[src/rtl/spi_regmap_burst_if.sv]
// Bus bundle for spi_regmap_burst: SPI pins, config/status buses and
// write/abort notifications. The register map is the slave side.
interface spi_regmap_burst_if #(
    parameter int ADDR_WIDTH     = 7,
    parameter int DATA_WIDTH     = 8,
    parameter int NUM_CONFIG_REG = 96,
    parameter int NUM_STATUS_REG = 32
);
    logic                                 sck_i;
    logic                                 sdi_i;
    logic                                 cs_ni;
    logic                                 sdo_o;
    logic                                 sdo_oe_o;
    logic [DATA_WIDTH*NUM_CONFIG_REG-1:0] config_bus_o;
    logic [DATA_WIDTH*NUM_STATUS_REG-1:0] status_bus_i;
    logic                                 wr_strobe_o;
    logic [ADDR_WIDTH-1:0]                wr_addr_o;
    logic                                 abort_o;

    modport slave (
        input  sck_i, sdi_i, cs_ni, status_bus_i,
        output sdo_o, sdo_oe_o, config_bus_o, wr_strobe_o, wr_addr_o, abort_o
    );

    modport master (
        output sck_i, sdi_i, cs_ni, status_bus_i,
        input  sdo_o, sdo_oe_o, config_bus_o, wr_strobe_o, wr_addr_o, abort_o
    );
endinterface

[src/rtl/spi_regmap_burst.sv]
// Oversampled SPI mode-0 slave with a burst-capable config/status register
// map. Everything runs on clk_i; SPI pins are synchronised and edge-detected.
//
// state   | meaning
// --------+---------------------------------------------------------------
// S_IDLE  | CS deasserted; waiting for CS fall, status snapshot taken then
// S_INST  | waiting for the first SCK rise (instruction bit)
// S_ADDR  | shifting in the address field
// S_WDATA | shifting in write words, committing each one as it completes
// S_RDATA | shifting out read words from the auto-incrementing address
module spi_regmap_burst #(
    parameter int                    ADDR_WIDTH     = 7,
    parameter int                    DATA_WIDTH     = 8,
    parameter int                    NUM_CONFIG_REG = 96,
    parameter int                    NUM_STATUS_REG = 32,
    parameter logic [DATA_WIDTH-1:0] CONFIG_RESET   = '0,
    parameter int                    SYNC_STAGES    = 2
) (
    input logic               clk_i,
    input logic               rst_i,
    spi_regmap_burst_if.slave bus
);

    localparam int LP_NUM_REGS   = NUM_CONFIG_REG + NUM_STATUS_REG;
    localparam int LP_SHIFT_W    = (ADDR_WIDTH > DATA_WIDTH) ? ADDR_WIDTH : DATA_WIDTH;
    localparam int LP_CNT_W      = $clog2(LP_SHIFT_W + 1);
    localparam int LP_CFG_IDX_W  = (NUM_CONFIG_REG > 1) ? $clog2(NUM_CONFIG_REG) : 1;
    localparam int LP_STS_IDX_W  = (NUM_STATUS_REG > 1) ? $clog2(NUM_STATUS_REG) : 1;

    localparam logic [ADDR_WIDTH:0]   LP_CFG_END   = (ADDR_WIDTH+1)'(NUM_CONFIG_REG);
    localparam logic [ADDR_WIDTH:0]   LP_REG_END   = (ADDR_WIDTH+1)'(LP_NUM_REGS);
    localparam logic [ADDR_WIDTH-1:0] LP_LAST_ADDR = ADDR_WIDTH'(LP_NUM_REGS - 1);
    localparam logic [LP_CNT_W-1:0]   LP_ADDR_BITS = LP_CNT_W'(ADDR_WIDTH);
    localparam logic [LP_CNT_W-1:0]   LP_DATA_LAST = LP_CNT_W'(DATA_WIDTH - 1);

    typedef enum logic [2:0] {
        S_IDLE  = 3'd0,
        S_INST  = 3'd1,
        S_ADDR  = 3'd2,
        S_WDATA = 3'd3,
        S_RDATA = 3'd4
    } state_t;

    state_t r_state;
    state_t w_state_nxt;

    logic [SYNC_STAGES-1:0] r_sck_sync;
    logic [SYNC_STAGES-1:0] r_sdi_sync;
    logic [SYNC_STAGES-1:0] r_cs_sync;
    logic                   r_sck_prev;
    logic                   r_cs_prev;

    logic [DATA_WIDTH-1:0]  r_config [NUM_CONFIG_REG];
    logic [DATA_WIDTH-1:0]  r_snap   [NUM_STATUS_REG];
    logic [LP_SHIFT_W-2:0]  r_shift;
    logic [LP_CNT_W-1:0]    r_bit_cnt;
    logic                   r_write;
    logic [ADDR_WIDTH-1:0]  r_cur_addr;
    logic [DATA_WIDTH-1:0]  r_tx;
    logic                   r_wr_strobe;
    logic [ADDR_WIDTH-1:0]  r_wr_addr;
    logic                   r_abort;

    logic                   w_sck;
    logic                   w_sdi;
    logic                   w_cs_n;
    logic                   w_sck_rise;
    logic                   w_sck_fall;
    logic                   w_cs_fall;
    logic                   w_cs_rise;
    logic [ADDR_WIDTH-1:0]  w_addr_word;
    logic [DATA_WIDTH-1:0]  w_data_word;
    logic                   w_hdr_done;
    logic                   w_word_done;
    logic [ADDR_WIDTH-1:0]  w_addr_inc;
    logic [ADDR_WIDTH-1:0]  w_rd_addr;
    logic [DATA_WIDTH-1:0]  w_rd_word;
    logic                   w_cfg_hit;
    logic                   w_sdo;
    logic                   w_sdo_oe;

    // Synchronise the SPI pins and keep the previous synced value for edges.
    always_ff @(posedge clk_i) begin
        if (rst_i) begin
            r_sck_sync <= '0;
            r_sdi_sync <= '0;
            r_cs_sync  <= '0;
            r_sck_prev <= 1'b0;
            r_cs_prev  <= 1'b0;
        end else begin
            r_sck_sync <= {r_sck_sync[SYNC_STAGES-2:0], bus.sck_i};
            r_sdi_sync <= {r_sdi_sync[SYNC_STAGES-2:0], bus.sdi_i};
            r_cs_sync  <= {r_cs_sync[SYNC_STAGES-2:0], bus.cs_ni};
            r_sck_prev <= r_sck_sync[SYNC_STAGES-1];
            r_cs_prev  <= r_cs_sync[SYNC_STAGES-1];
        end
    end

    assign w_sck      = r_sck_sync[SYNC_STAGES-1];
    assign w_sdi      = r_sdi_sync[SYNC_STAGES-1];
    assign w_cs_n     = r_cs_sync[SYNC_STAGES-1];
    assign w_sck_rise = w_sck & ~r_sck_prev;
    assign w_sck_fall = ~w_sck & r_sck_prev;
    assign w_cs_fall  = ~w_cs_n & r_cs_prev;
    assign w_cs_rise  = w_cs_n & ~r_cs_prev;

    // The bit arriving on this rise completes the address/data word.
    assign w_addr_word = {r_shift[ADDR_WIDTH-2:0], w_sdi};
    assign w_data_word = {r_shift[DATA_WIDTH-2:0], w_sdi};
    assign w_hdr_done  = w_sck_rise && (r_state == S_ADDR) && (r_bit_cnt == LP_ADDR_BITS);
    assign w_word_done = w_sck_rise && ((r_state == S_WDATA) || (r_state == S_RDATA))
                         && (r_bit_cnt == LP_DATA_LAST);
    assign w_addr_inc  = (r_cur_addr == LP_LAST_ADDR) ? '0 : r_cur_addr + ADDR_WIDTH'(1);
    assign w_cfg_hit   = {1'b0, r_cur_addr} < LP_CFG_END;

    // First word of a read comes from the fresh address, later ones from the next address.
    assign w_rd_addr   = (r_state == S_ADDR) ? w_addr_word : w_addr_inc;

    // Read word lookup: config, frozen snapshot, or zero for unmapped space.
    always_comb begin
        w_rd_word = '0;
        if ({1'b0, w_rd_addr} < LP_CFG_END) begin
            w_rd_word = r_config[LP_CFG_IDX_W'(w_rd_addr)];
        end else if ({1'b0, w_rd_addr} < LP_REG_END) begin
            w_rd_word = r_snap[LP_STS_IDX_W'(w_rd_addr - ADDR_WIDTH'(NUM_CONFIG_REG))];
        end
    end

    // State register.
    always_ff @(posedge clk_i) begin
        if (rst_i) begin
            r_state <= S_IDLE;
        end else begin
            r_state <= w_state_nxt;
        end
    end

    // Next-state logic; CS deassertion returns to idle from anywhere.
    always_comb begin
        w_state_nxt = r_state;
        case (r_state)
            S_IDLE:  if (w_cs_fall)  w_state_nxt = S_INST;
            S_INST:  if (w_sck_rise) w_state_nxt = S_ADDR;
            S_ADDR:  if (w_hdr_done) w_state_nxt = r_write ? S_WDATA : S_RDATA;
            default: w_state_nxt = r_state;
        endcase
        if (w_cs_rise) begin
            w_state_nxt = S_IDLE;
        end
    end

    // Output drive: SDO only during the read data phase, dropped on the CS rise cycle.
    always_comb begin
        w_sdo_oe = (r_state == S_RDATA) && !w_cs_rise;
        w_sdo    = w_sdo_oe & r_tx[DATA_WIDTH-1];
    end

    // Shifting, address tracking, register writes, snapshot and abort reporting.
    always_ff @(posedge clk_i) begin
        if (rst_i) begin
            for (int k = 0; k < NUM_CONFIG_REG; k++) r_config[k] <= CONFIG_RESET;
            for (int k = 0; k < NUM_STATUS_REG; k++) r_snap[k] <= '0;
            r_shift     <= '0;
            r_bit_cnt   <= '0;
            r_write     <= 1'b0;
            r_cur_addr  <= '0;
            r_tx        <= '0;
            r_wr_strobe <= 1'b0;
            r_wr_addr   <= '0;
            r_abort     <= 1'b0;
        end else begin
            r_wr_strobe <= 1'b0;
            r_abort     <= 1'b0;
            if (r_state == S_IDLE) begin
                r_bit_cnt <= '0;
                if (w_cs_fall) begin
                    for (int k = 0; k < NUM_STATUS_REG; k++)
                        r_snap[k] <= bus.status_bus_i[k*DATA_WIDTH +: DATA_WIDTH];
                end
            end else if (w_sck_rise) begin
                r_shift <= {r_shift[LP_SHIFT_W-3:0], w_sdi};
                case (r_state)
                    S_INST: begin
                        r_write   <= w_sdi;
                        r_bit_cnt <= LP_CNT_W'(1);
                    end
                    S_ADDR: begin
                        if (w_hdr_done) begin
                            r_bit_cnt  <= '0;
                            r_cur_addr <= w_addr_word;
                            r_tx       <= w_rd_word;
                        end else begin
                            r_bit_cnt <= r_bit_cnt + LP_CNT_W'(1);
                        end
                    end
                    S_WDATA: begin
                        if (w_word_done) begin
                            r_bit_cnt  <= '0;
                            r_cur_addr <= w_addr_inc;
                            if (w_cfg_hit) begin
                                r_config[LP_CFG_IDX_W'(r_cur_addr)] <= w_data_word;
                                r_wr_strobe <= 1'b1;
                                r_wr_addr   <= r_cur_addr;
                            end
                        end else begin
                            r_bit_cnt <= r_bit_cnt + LP_CNT_W'(1);
                        end
                    end
                    S_RDATA: begin
                        if (w_word_done) begin
                            r_bit_cnt  <= '0;
                            r_cur_addr <= w_addr_inc;
                            r_tx       <= w_rd_word;
                        end else begin
                            r_bit_cnt <= r_bit_cnt + LP_CNT_W'(1);
                        end
                    end
                    default: r_bit_cnt <= r_bit_cnt;
                endcase
            end else if (w_sck_fall && (r_state == S_RDATA) && (r_bit_cnt != '0)) begin
                // A zero count means a word was just loaded; its MSB must stay put.
                r_tx <= {r_tx[DATA_WIDTH-2:0], 1'b0};
            end
            if (w_cs_rise && (r_state != S_IDLE)) begin
                r_bit_cnt <= '0;
                r_abort   <= (r_bit_cnt != '0) && !w_hdr_done && !w_word_done;
            end
        end
    end

    genvar g;
    generate
        for (g = 0; g < NUM_CONFIG_REG; g++) begin : g_cfg_bus
            assign bus.config_bus_o[g*DATA_WIDTH +: DATA_WIDTH] = r_config[g];
        end
    endgenerate

    assign bus.sdo_o       = w_sdo;
    assign bus.sdo_oe_o    = w_sdo_oe;
    assign bus.wr_strobe_o = r_wr_strobe;
    assign bus.wr_addr_o   = r_wr_addr;
    assign bus.abort_o     = r_abort;

endmodule
[src/flat_wrapper.sv]
// flat-port wrapper written by rule: the top's interface ports become plain ports
module spi_regmap_burst_flat 
#(
    parameter int                    ADDR_WIDTH     = 7,
    parameter int                    DATA_WIDTH     = 8,
    parameter int                    NUM_CONFIG_REG = 96,
    parameter int                    NUM_STATUS_REG = 32,
    parameter logic [DATA_WIDTH-1:0] CONFIG_RESET   = '0,
    parameter int                    SYNC_STAGES    = 2
)
  (clk_i, rst_i, bus_sck_i, bus_sdi_i, bus_cs_ni, bus_status_bus_i, bus_sdo_o, bus_sdo_oe_o, bus_config_bus_o, bus_wr_strobe_o, bus_wr_addr_o, bus_abort_o);
  spi_regmap_burst_if #(.ADDR_WIDTH(ADDR_WIDTH), .DATA_WIDTH(DATA_WIDTH), .NUM_CONFIG_REG(NUM_CONFIG_REG), .NUM_STATUS_REG(NUM_STATUS_REG)) bus_i ();
  input logic clk_i;
  input logic rst_i;
  input wire logic [$bits(bus_i.sck_i)-1:0] bus_sck_i;
  input wire logic [$bits(bus_i.sdi_i)-1:0] bus_sdi_i;
  input wire logic [$bits(bus_i.cs_ni)-1:0] bus_cs_ni;
  input wire logic [$bits(bus_i.status_bus_i)-1:0] bus_status_bus_i;
  output wire logic [$bits(bus_i.sdo_o)-1:0] bus_sdo_o;
  output wire logic [$bits(bus_i.sdo_oe_o)-1:0] bus_sdo_oe_o;
  output wire logic [$bits(bus_i.config_bus_o)-1:0] bus_config_bus_o;
  output wire logic [$bits(bus_i.wr_strobe_o)-1:0] bus_wr_strobe_o;
  output wire logic [$bits(bus_i.wr_addr_o)-1:0] bus_wr_addr_o;
  output wire logic [$bits(bus_i.abort_o)-1:0] bus_abort_o;
  assign bus_i.sck_i = bus_sck_i;
  assign bus_i.sdi_i = bus_sdi_i;
  assign bus_i.cs_ni = bus_cs_ni;
  assign bus_i.status_bus_i = bus_status_bus_i;
  assign bus_sdo_o = bus_i.sdo_o;
  assign bus_sdo_oe_o = bus_i.sdo_oe_o;
  assign bus_config_bus_o = bus_i.config_bus_o;
  assign bus_wr_strobe_o = bus_i.wr_strobe_o;
  assign bus_wr_addr_o = bus_i.wr_addr_o;
  assign bus_abort_o = bus_i.abort_o;
  spi_regmap_burst #(.ADDR_WIDTH(ADDR_WIDTH), .DATA_WIDTH(DATA_WIDTH), .NUM_CONFIG_REG(NUM_CONFIG_REG), .NUM_STATUS_REG(NUM_STATUS_REG), .CONFIG_RESET(CONFIG_RESET), .SYNC_STAGES(SYNC_STAGES)) u_core (.clk_i(clk_i), .rst_i(rst_i), .bus(bus_i));
endmodule
[config.mk]
export PLATFORM = asap7
export DESIGN_NAME = spi_regmap_burst_flat
export DESIGN_NICKNAME = d
export VERILOG_FILES = /design/src/rtl/spi_regmap_burst_if.sv /design/src/rtl/spi_regmap_burst.sv /design/src/flat_wrapper.sv
export SDC_FILE = /design/constraint.sdc
export NUM_CORES = 2
export LEC_CHECK = 0
export ABC_AREA = 1
export BUFFER_PORTS_ARGS = -buffer_cell BUFx2_ASAP7_75t_R
export CORE_ASPECT_RATIO = 1.2
export CORE_MARGIN = 1
export CORE_UTILIZATION = 30
export CORNER = TC
export DETAILED_ROUTE_END_ITERATION = 6
export SYNTH_ARGS = -nofsm -noshare
export SYNTH_HDL_FRONTEND = slang
export SYNTH_SLANG_ARGS = --single-unit
[constraint.sdc]
# times in ps, capacitances in fF
create_clock -name clk_i -period 510 [get_ports clk_i]
set_clock_uncertainty 10 [all_clocks]
set_input_delay 127.5 -clock clk_i [delete_from_list [all_inputs] [get_ports clk_i]]
set_output_delay 127.5 -clock clk_i [all_outputs]
set_load 1 [all_outputs]
## Word level (Yosys, flattened, before mapping)

Memories as Yosys holds them, arrays and structs flattened.
Cells that the tools add are included.

| word-level totals | value |
|---|---|
| word-level logic and storage cells | 177 |
| output and inout port bits | 779 |
| input port bits | 261 |
| register bits | 47 |
| RAM bits | 1,024 |
| memories | 2 |

| cells by class | value |
|---|---|
| muxes and demuxes | 67 |
| add/sub/neg operators | 3 |
| bitwise operators | 43 |
| reductions and logical operators | 33 |
| equality and inequality tests | 13 |
| $lt $le $gt $ge | 2 |

Memories:

| name | depth | width | rd ports | clocked after Yosys merged registers in | write ports | line | source |
|---|---|---|---|---|---|---|---|
| u_core.r_config | 96 | 8 | 97 | 0 | 96 | spi_regmap_burst.sv:53 | `logic [DATA_WIDTH-1:0] r_config [NUM_CONFIG_REG];` |
| u_core.r_snap | 32 | 8 | 1 | 0 | 32 | spi_regmap_burst.sv:54 | `logic [DATA_WIDTH-1:0] r_snap [NUM_STATUS_REG];` |

Operator list:

| cell | count |
|---|---|
| 8-bit 2-to-1 mux | 38 |
| 7-bit 2-to-1 mux | 5 |
| 1-bit bitwise OR | 32 |
| 8-bit case mux with 2 select lines | 1 |
| 5-bit AND reduction | 3 |
| 7-bit less-than comparator (second input constant) | 2 |
| 1-bit 2-to-1 mux | 14 |
| 7-bit case mux with 2 select lines | 1 |
| 3-bit 2-to-1 mux | 4 |
| 4-bit case mux with 3 select lines | 1 |
| 1-bit logical AND | 10 |
| 3-bit != test (second input constant) | 3 |
| 3-bit case mux with 3 select lines | 1 |
| 3-bit nonzero test | 3 |
| 4-bit 2-to-1 mux | 2 |
| 2-bit by 1-bit != test with 1-bit output (second input constant) | 4 |
| 8-bit OR reduction | 1 |
| 7-bit by 1-bit adder with 7-bit output (second input constant) | 1 |
| 7-bit equality test (second input constant) | 1 |
| 3-bit by 2-bit equality test with 1-bit output (second input constant) | 2 |
| 1-bit NOT | 6 |
| 2-bit OR reduction | 3 |
| 1-bit AND | 5 |
| 5-bit by 1-bit subtractor with 5-bit output (second input constant) | 1 |
| other kinds (13) | 17 |

## Depth between registers and ports, before layout

| logic depth | value |
|---|---|
| depth in word-level cells | 12 |
| depth in mapped cells | 17 |
| depth with buffers taken out | 13 |

## Worst setup path after synthesis

No wires, ideal clock.

| path | value |
|---|---|
| path kind | register to register |
| from | reg u_core.r_state[2] |
| to | reg u_core.r_tx[6] |
| cell stages (with the launch flop) | 16 |
| arrival time | 385.5 ps |
| setup slack | 93.0 ps |
| library setup time | 21.5 ps |
| cell sequence | DFFHQNx1 NAND2x2 NOR2x2 NAND2x1 OA21x2 BUFx3 INVx3 BUFx3 BUFx3 AOI21x1 OAI21x1 AOI21x1 OAI21x1 NAND2x1 OAI21x1 AOI21x1 |

| on the way | value |
|---|---|
| word-level cells in the longest chain between the ends | 8 |

RTL lines:

| what | line | source |
|---|---|---|
| start, declared | spi_regmap_burst.sv:44 | `state_t r_state;` |
| start signal, assigned | spi_regmap_burst.sv:134 | `r_state <= w_state_nxt;` |
| 3-bit by 2-bit equality test with 1-bit output | spi_regmap_burst.sv:110, spi_regmap_burst.sv:117, spi_regmap_burst.sv:182 |  |
| 7-bit 2-to-1 mux | spi_regmap_burst.sv:117 | `assign w_rd_addr = (r_state == S_ADDR) ? w_addr_word : w_addr_inc;` |
| 5-bit by 1-bit subtractor with 5-bit output | spi_regmap_burst.sv:125 | `w_rd_word = r_snap[LP_STS_IDX_W'(w_rd_addr - ADDR_WIDTH'(NUM_CONFIG_REG))];` |
| memory read 32 x 8 bit | n/a |  |
| 8-bit 2-to-1 mux | spi_regmap_burst.sv:122 | `if ({1'b0, w_rd_addr} < LP_CFG_END) begin` |
| 8-bit 2-to-1 mux (on tied branches) | spi_regmap_burst.sv:210, spi_regmap_burst.sv:188 |  |
| 8-bit case mux with 2 select lines | spi_regmap_burst.sv:182 | `case (r_state)` |
| 8-bit 2-to-1 mux | spi_regmap_burst.sv:180 | `end else if (w_sck_rise) begin` |
| end signal, assigned | spi_regmap_burst.sv:191 | `r_tx <= w_rd_word;` |
| end signal, assigned | spi_regmap_burst.sv:213 | `r_tx <= w_rd_word;` |
| end signal, assigned | spi_regmap_burst.sv:222 | `r_tx <= {r_tx[DATA_WIDTH-2:0], 1'b0};` |
| end, declared | spi_regmap_burst.sv:59 | `logic [DATA_WIDTH-1:0] r_tx;` |

Parallel ways exist; a longest one is shown, timed or not. The select of a mux whose other input is x is not followed.
A chain may end at the register's enable or synchronous reset.

## Worst setup path in the final report

| path | value |
|---|---|
| from | reg u_core.r_cur_addr[0] |
| to | reg u_core.r_tx[0] |

| on the way | value |
|---|---|
| word-level cells in the longest chain between the ends | 9 |

RTL lines:

| what | line | source |
|---|---|---|
| start, declared | spi_regmap_burst.sv:58 | `logic [ADDR_WIDTH-1:0] r_cur_addr;` |
| start signal, assigned | spi_regmap_burst.sv:190 | `r_cur_addr <= w_addr_word;` |
| start signal, assigned | spi_regmap_burst.sv:199 | `r_cur_addr <= w_addr_inc;` |
| start signal, assigned | spi_regmap_burst.sv:212 | `r_cur_addr <= w_addr_inc;` |
| 7-bit by 1-bit adder with 7-bit output or 7-bit equality test (tied branches) | spi_regmap_burst.sv:113 | `assign w_addr_inc = (r_cur_addr == LP_LAST_ADDR) ? '0 : r_cur_addr + ADDR_WIDTH'(1);` |
| 7-bit 2-to-1 mux (*) | spi_regmap_burst.sv:113 |  |
| 7-bit 2-to-1 mux (*) | spi_regmap_burst.sv:117 |  |
| 5-bit by 1-bit subtractor with 5-bit output | spi_regmap_burst.sv:125 |  |
| memory read 32 x 8 bit | n/a |  |
| 8-bit 2-to-1 mux (*) | spi_regmap_burst.sv:122 |  |
| 8-bit 2-to-1 mux (on tied branches) | spi_regmap_burst.sv:210, spi_regmap_burst.sv:188 |  |
| 8-bit case mux with 2 select lines (*) | spi_regmap_burst.sv:182 |  |
| 8-bit 2-to-1 mux (*) | spi_regmap_burst.sv:180 |  |

Every way passes the cells marked *; elsewhere a longest branch is shown, timed or not. The select of a mux whose other input is x is not followed.

==> metrics.yaml <==
finalSetupTns_ps: 0
antenna_left: 0
grt_use_total_pct: 12.8
ys_seq_area_share_pct: 40.0
crit_top_cell: "AOI21x1"
combPwrFrac_pct: 9.9
yosysMostFrequentCell: "INVx1"
drt_iter0_markers: 1665
clk_pin_slew_ps: 18
drive_above_1_share_pct: 21.9
yosysTopAreaCell: "DFFHQNx1"
holdBufCountCts: 0
clockBufferDepth: 3
clock_latency_ps: 107
netlist.area_leader.share_pct: 40.0
route.detailed.drc: 0
final_area_um2: 900
power.net_switching_uw: 1380
p_per_area_mw_per_mm2: 6070
critPathSlowestCell: "DFFHQNx2"
die_x_um: 48.6
yosys_warnings: 3
grt_pass1_vias: 56300
finish.utilization_pct: 34.8
yosys-top-cells-area: "DFFHQNx1 (40%), AO32x1 (8.5%), OAI21x1 (8.1%)"
cts_max_level: 2
dr.pass1.iters: 5
internal_power_uw: 4090
setup_violations: 0
core_mm2: 0.00259
crit_chain: "BUFx3 -> BUFx3 -> NOR2x1 -> XOR2x2 -> OA21x2 -> BUFx6f -> BUFx4f -> AOI21x1 -> OAI21x1 -> AOI21x1 -> OAI21x1 -> AOI21x1 -> OAI21x1 -> AOI21x1"
placedCellCount: 7602
rows: 206
slew_headroom_pct: 12.9
vias: 65900
cts-root-buf: "BUFx16f"
worst_setup_path_end_kind: "flop"
syn-num-nets: 6606
p_leak_uw: 0.900
power.total_uw: 5470
num_antenna_cells: 0
startpoint_type: "flop"
fin_crit_ps: 495
slew_violations: 0
ir_worst_vdd_mv: 3.71
wl_per_cell_um: 4.06
synth_cells: 6345
ys_seq_elements: 1071
start_util_pct: 30.2
hold_class: "input pin to flop"
via_per_inst: 8.52
placed_area_um2: 859
cp_data_required_time_ps: 580
wl_um: 31400
crit_type: "flop to flop"
grt_max_degree: 97
path_max_fanout: 19
numPortBuffers: 1039
grt_pass1_wl_um: 41900
post-route-period-util_pct: 97.0
layout.nets: 7435
yosysUniqueCellTypes: 35
tightest_slew_ps: 279
crit_arrival_ps: 565
place_congestion: 0.618
dp_hpwl_um: 23900
syn_avg_cell_area_um2: 0.123
pin_count: 1040
ys_top_cells_by_count: "INVx1 (1156), DFFHQNx1 (1071), NOR2x1 (674), AO32x1 (569), OAI21x1 (543)"
grt_overflow: 0
cts_tree: "done"
max_freq_mhz: 2020
seqPwrFrac_pct: 46.2
cts-buffers-inserted: 60
outcome: "finished, final reports clean"
sw_frac_of_total_pct: 25.2
pwr-share-clk_pct: 43.9
die-area_mm2: 0.00281
synth_ff_type: "DFFHQNx1"
async_flop_share_pct: 0
areaGrowthSynthToFinish_pct: 15.1
die_y_um: 57.9
maxCapViolCount: 0
instances_no_fill: 7738
r2r_setup_slack_ps: 15
finalHoldViolations: 0
syn_area_um2: 782
cts_sinks: 1071
slowest_delay_ps: 72
-- logic make-up after synthesis --
| group | count (synthesis) | share of synthesized area (%) |
|---|---|---|
| AOI/OAI and AO/OA | 2397 | 34.6 |
| buffers and inverters | 1712 | 12.2 |
| and+or+nand+nor | 1162 | 13.2 |
| DFF | 1071 | 40.0 |
| xor gates and xnor gates | 3 | 0.0616 |
-- layout by cell type, fill, tap and decap left out, types with 4 or more instances in the layout --
master	count
AND2x2	24
AND2x4	4
AND3x1	44
AO21x1	424
AO22x1	264
AO32x1	569
AOI21x1	505
BUFx10	22
BUFx16f	7
BUFx2	1044
BUFx24	66
BUFx3	164
BUFx4f	10
BUFx6f	92
DFFHQNx1	1068
INVx1	1145
INVx3	15
NAND2x1	383
NAND2x2	17
NOR2x1	666
NOR2x2	11
OA211x2	18
OA21x2	57
OAI21x1	543
OAI22x1	17
OR3x1	5
-- cell type report --
cell class / count / area (um2)
clock inverter: 20 / 4.32
inverter: 1159 / 51.1
tap: 516 / 15.0
sequential: 1071 / 312
fill: 12000 / 1690
timing repair buffer: 1320 / 110
multi-input combinational: 3562 / 375
clock buffer: 90 / 31.8
-- stage by stage --
stage | hold slack, ps | setup slack [ps]
5_1_grt | 20.9 | -1.25
6_report | 33.4 | 15.1
4_1_cts | 11.2 | 10.6
3_3_place_gp | 35.5 | 15.6
2_1_floorplan | 35.1 | 93.0
3_5_place_dp | 35.6 | 13.8
-- metal layers --
metal	track usage [%]	wire length, um	up-vias
M1	-	-	22900
M2	26.8	10300	36600
M3	27.4	15700	5565
M4	4.69	4120	814
M5	2.97	1230	10
M6	0.00436	7	2
M7	0.00781	2	-
-- flip-flops by register name, summed over array words and instances (netlist names), 3 cells and up --
signal and cells:
u_core.bus.wr_addr_o 7, u_core.r_snap 256, u_core.r_cur_addr 7, u_core.r_state 3, u_core.r_shift 7, u_core.r_bit_cnt 4
u_core.r_config 768, u_core.r_tx 8
-- critical path: cells and delay by family (launching register included) --
kind | cells | cell delay, ps
AOI/OAI and AO/OA | 8 | 177
buffers and inverters | 4 | 125
DFF | 1 | 72
xor gates and xnor gates | 1 | 33
and+or+nand+nor | 1 | 20
-- power by group through the flow --
| stage | Combinational [uW] | Sequential (uW) | Clock [uW] |
|---|---|---|---|
| after detailed placement | 522 | 2610 | 0 |
| after global routing | 562 | 2520 | 2470 |
| after CTS | 524 | 2530 | 2400 |
| after floorplan | 395 | 2610 | 0 |
| final | 544 | 2520 | 2400 |
| after global placement | 521 | 2610 | 0 |
-- final timing paths --
check                           cells past startpoint                              start                            endpoint
worst max-delay path                               14  u_core.r_cur_addr[0]$_SDFFE_PP0P_         u_core.r_tx[0]$_SDFFE_PP0P_
worst min-delay path                                2              bus_status_bus_i[133]  u_core.r_snap[16][5]$_SDFFCE_PN0P_
worst max register to register                     14  u_core.r_cur_addr[0]$_SDFFE_PP0P_         u_core.r_tx[0]$_SDFFE_PP0P_
worst min register to register                      1     u_core.r_cs_sync[0]$_SDFF_PP0_      u_core.r_cs_sync[1]$_SDFF_PP0_
-- timing repair --
item,4_1_cts,5_1_grt
setup buffers,0,22
setup endpoints to repair,0,8
gates resized for setup,0,34
hold endpoints to repair,0,0
(Power assumes the default switching activity.)
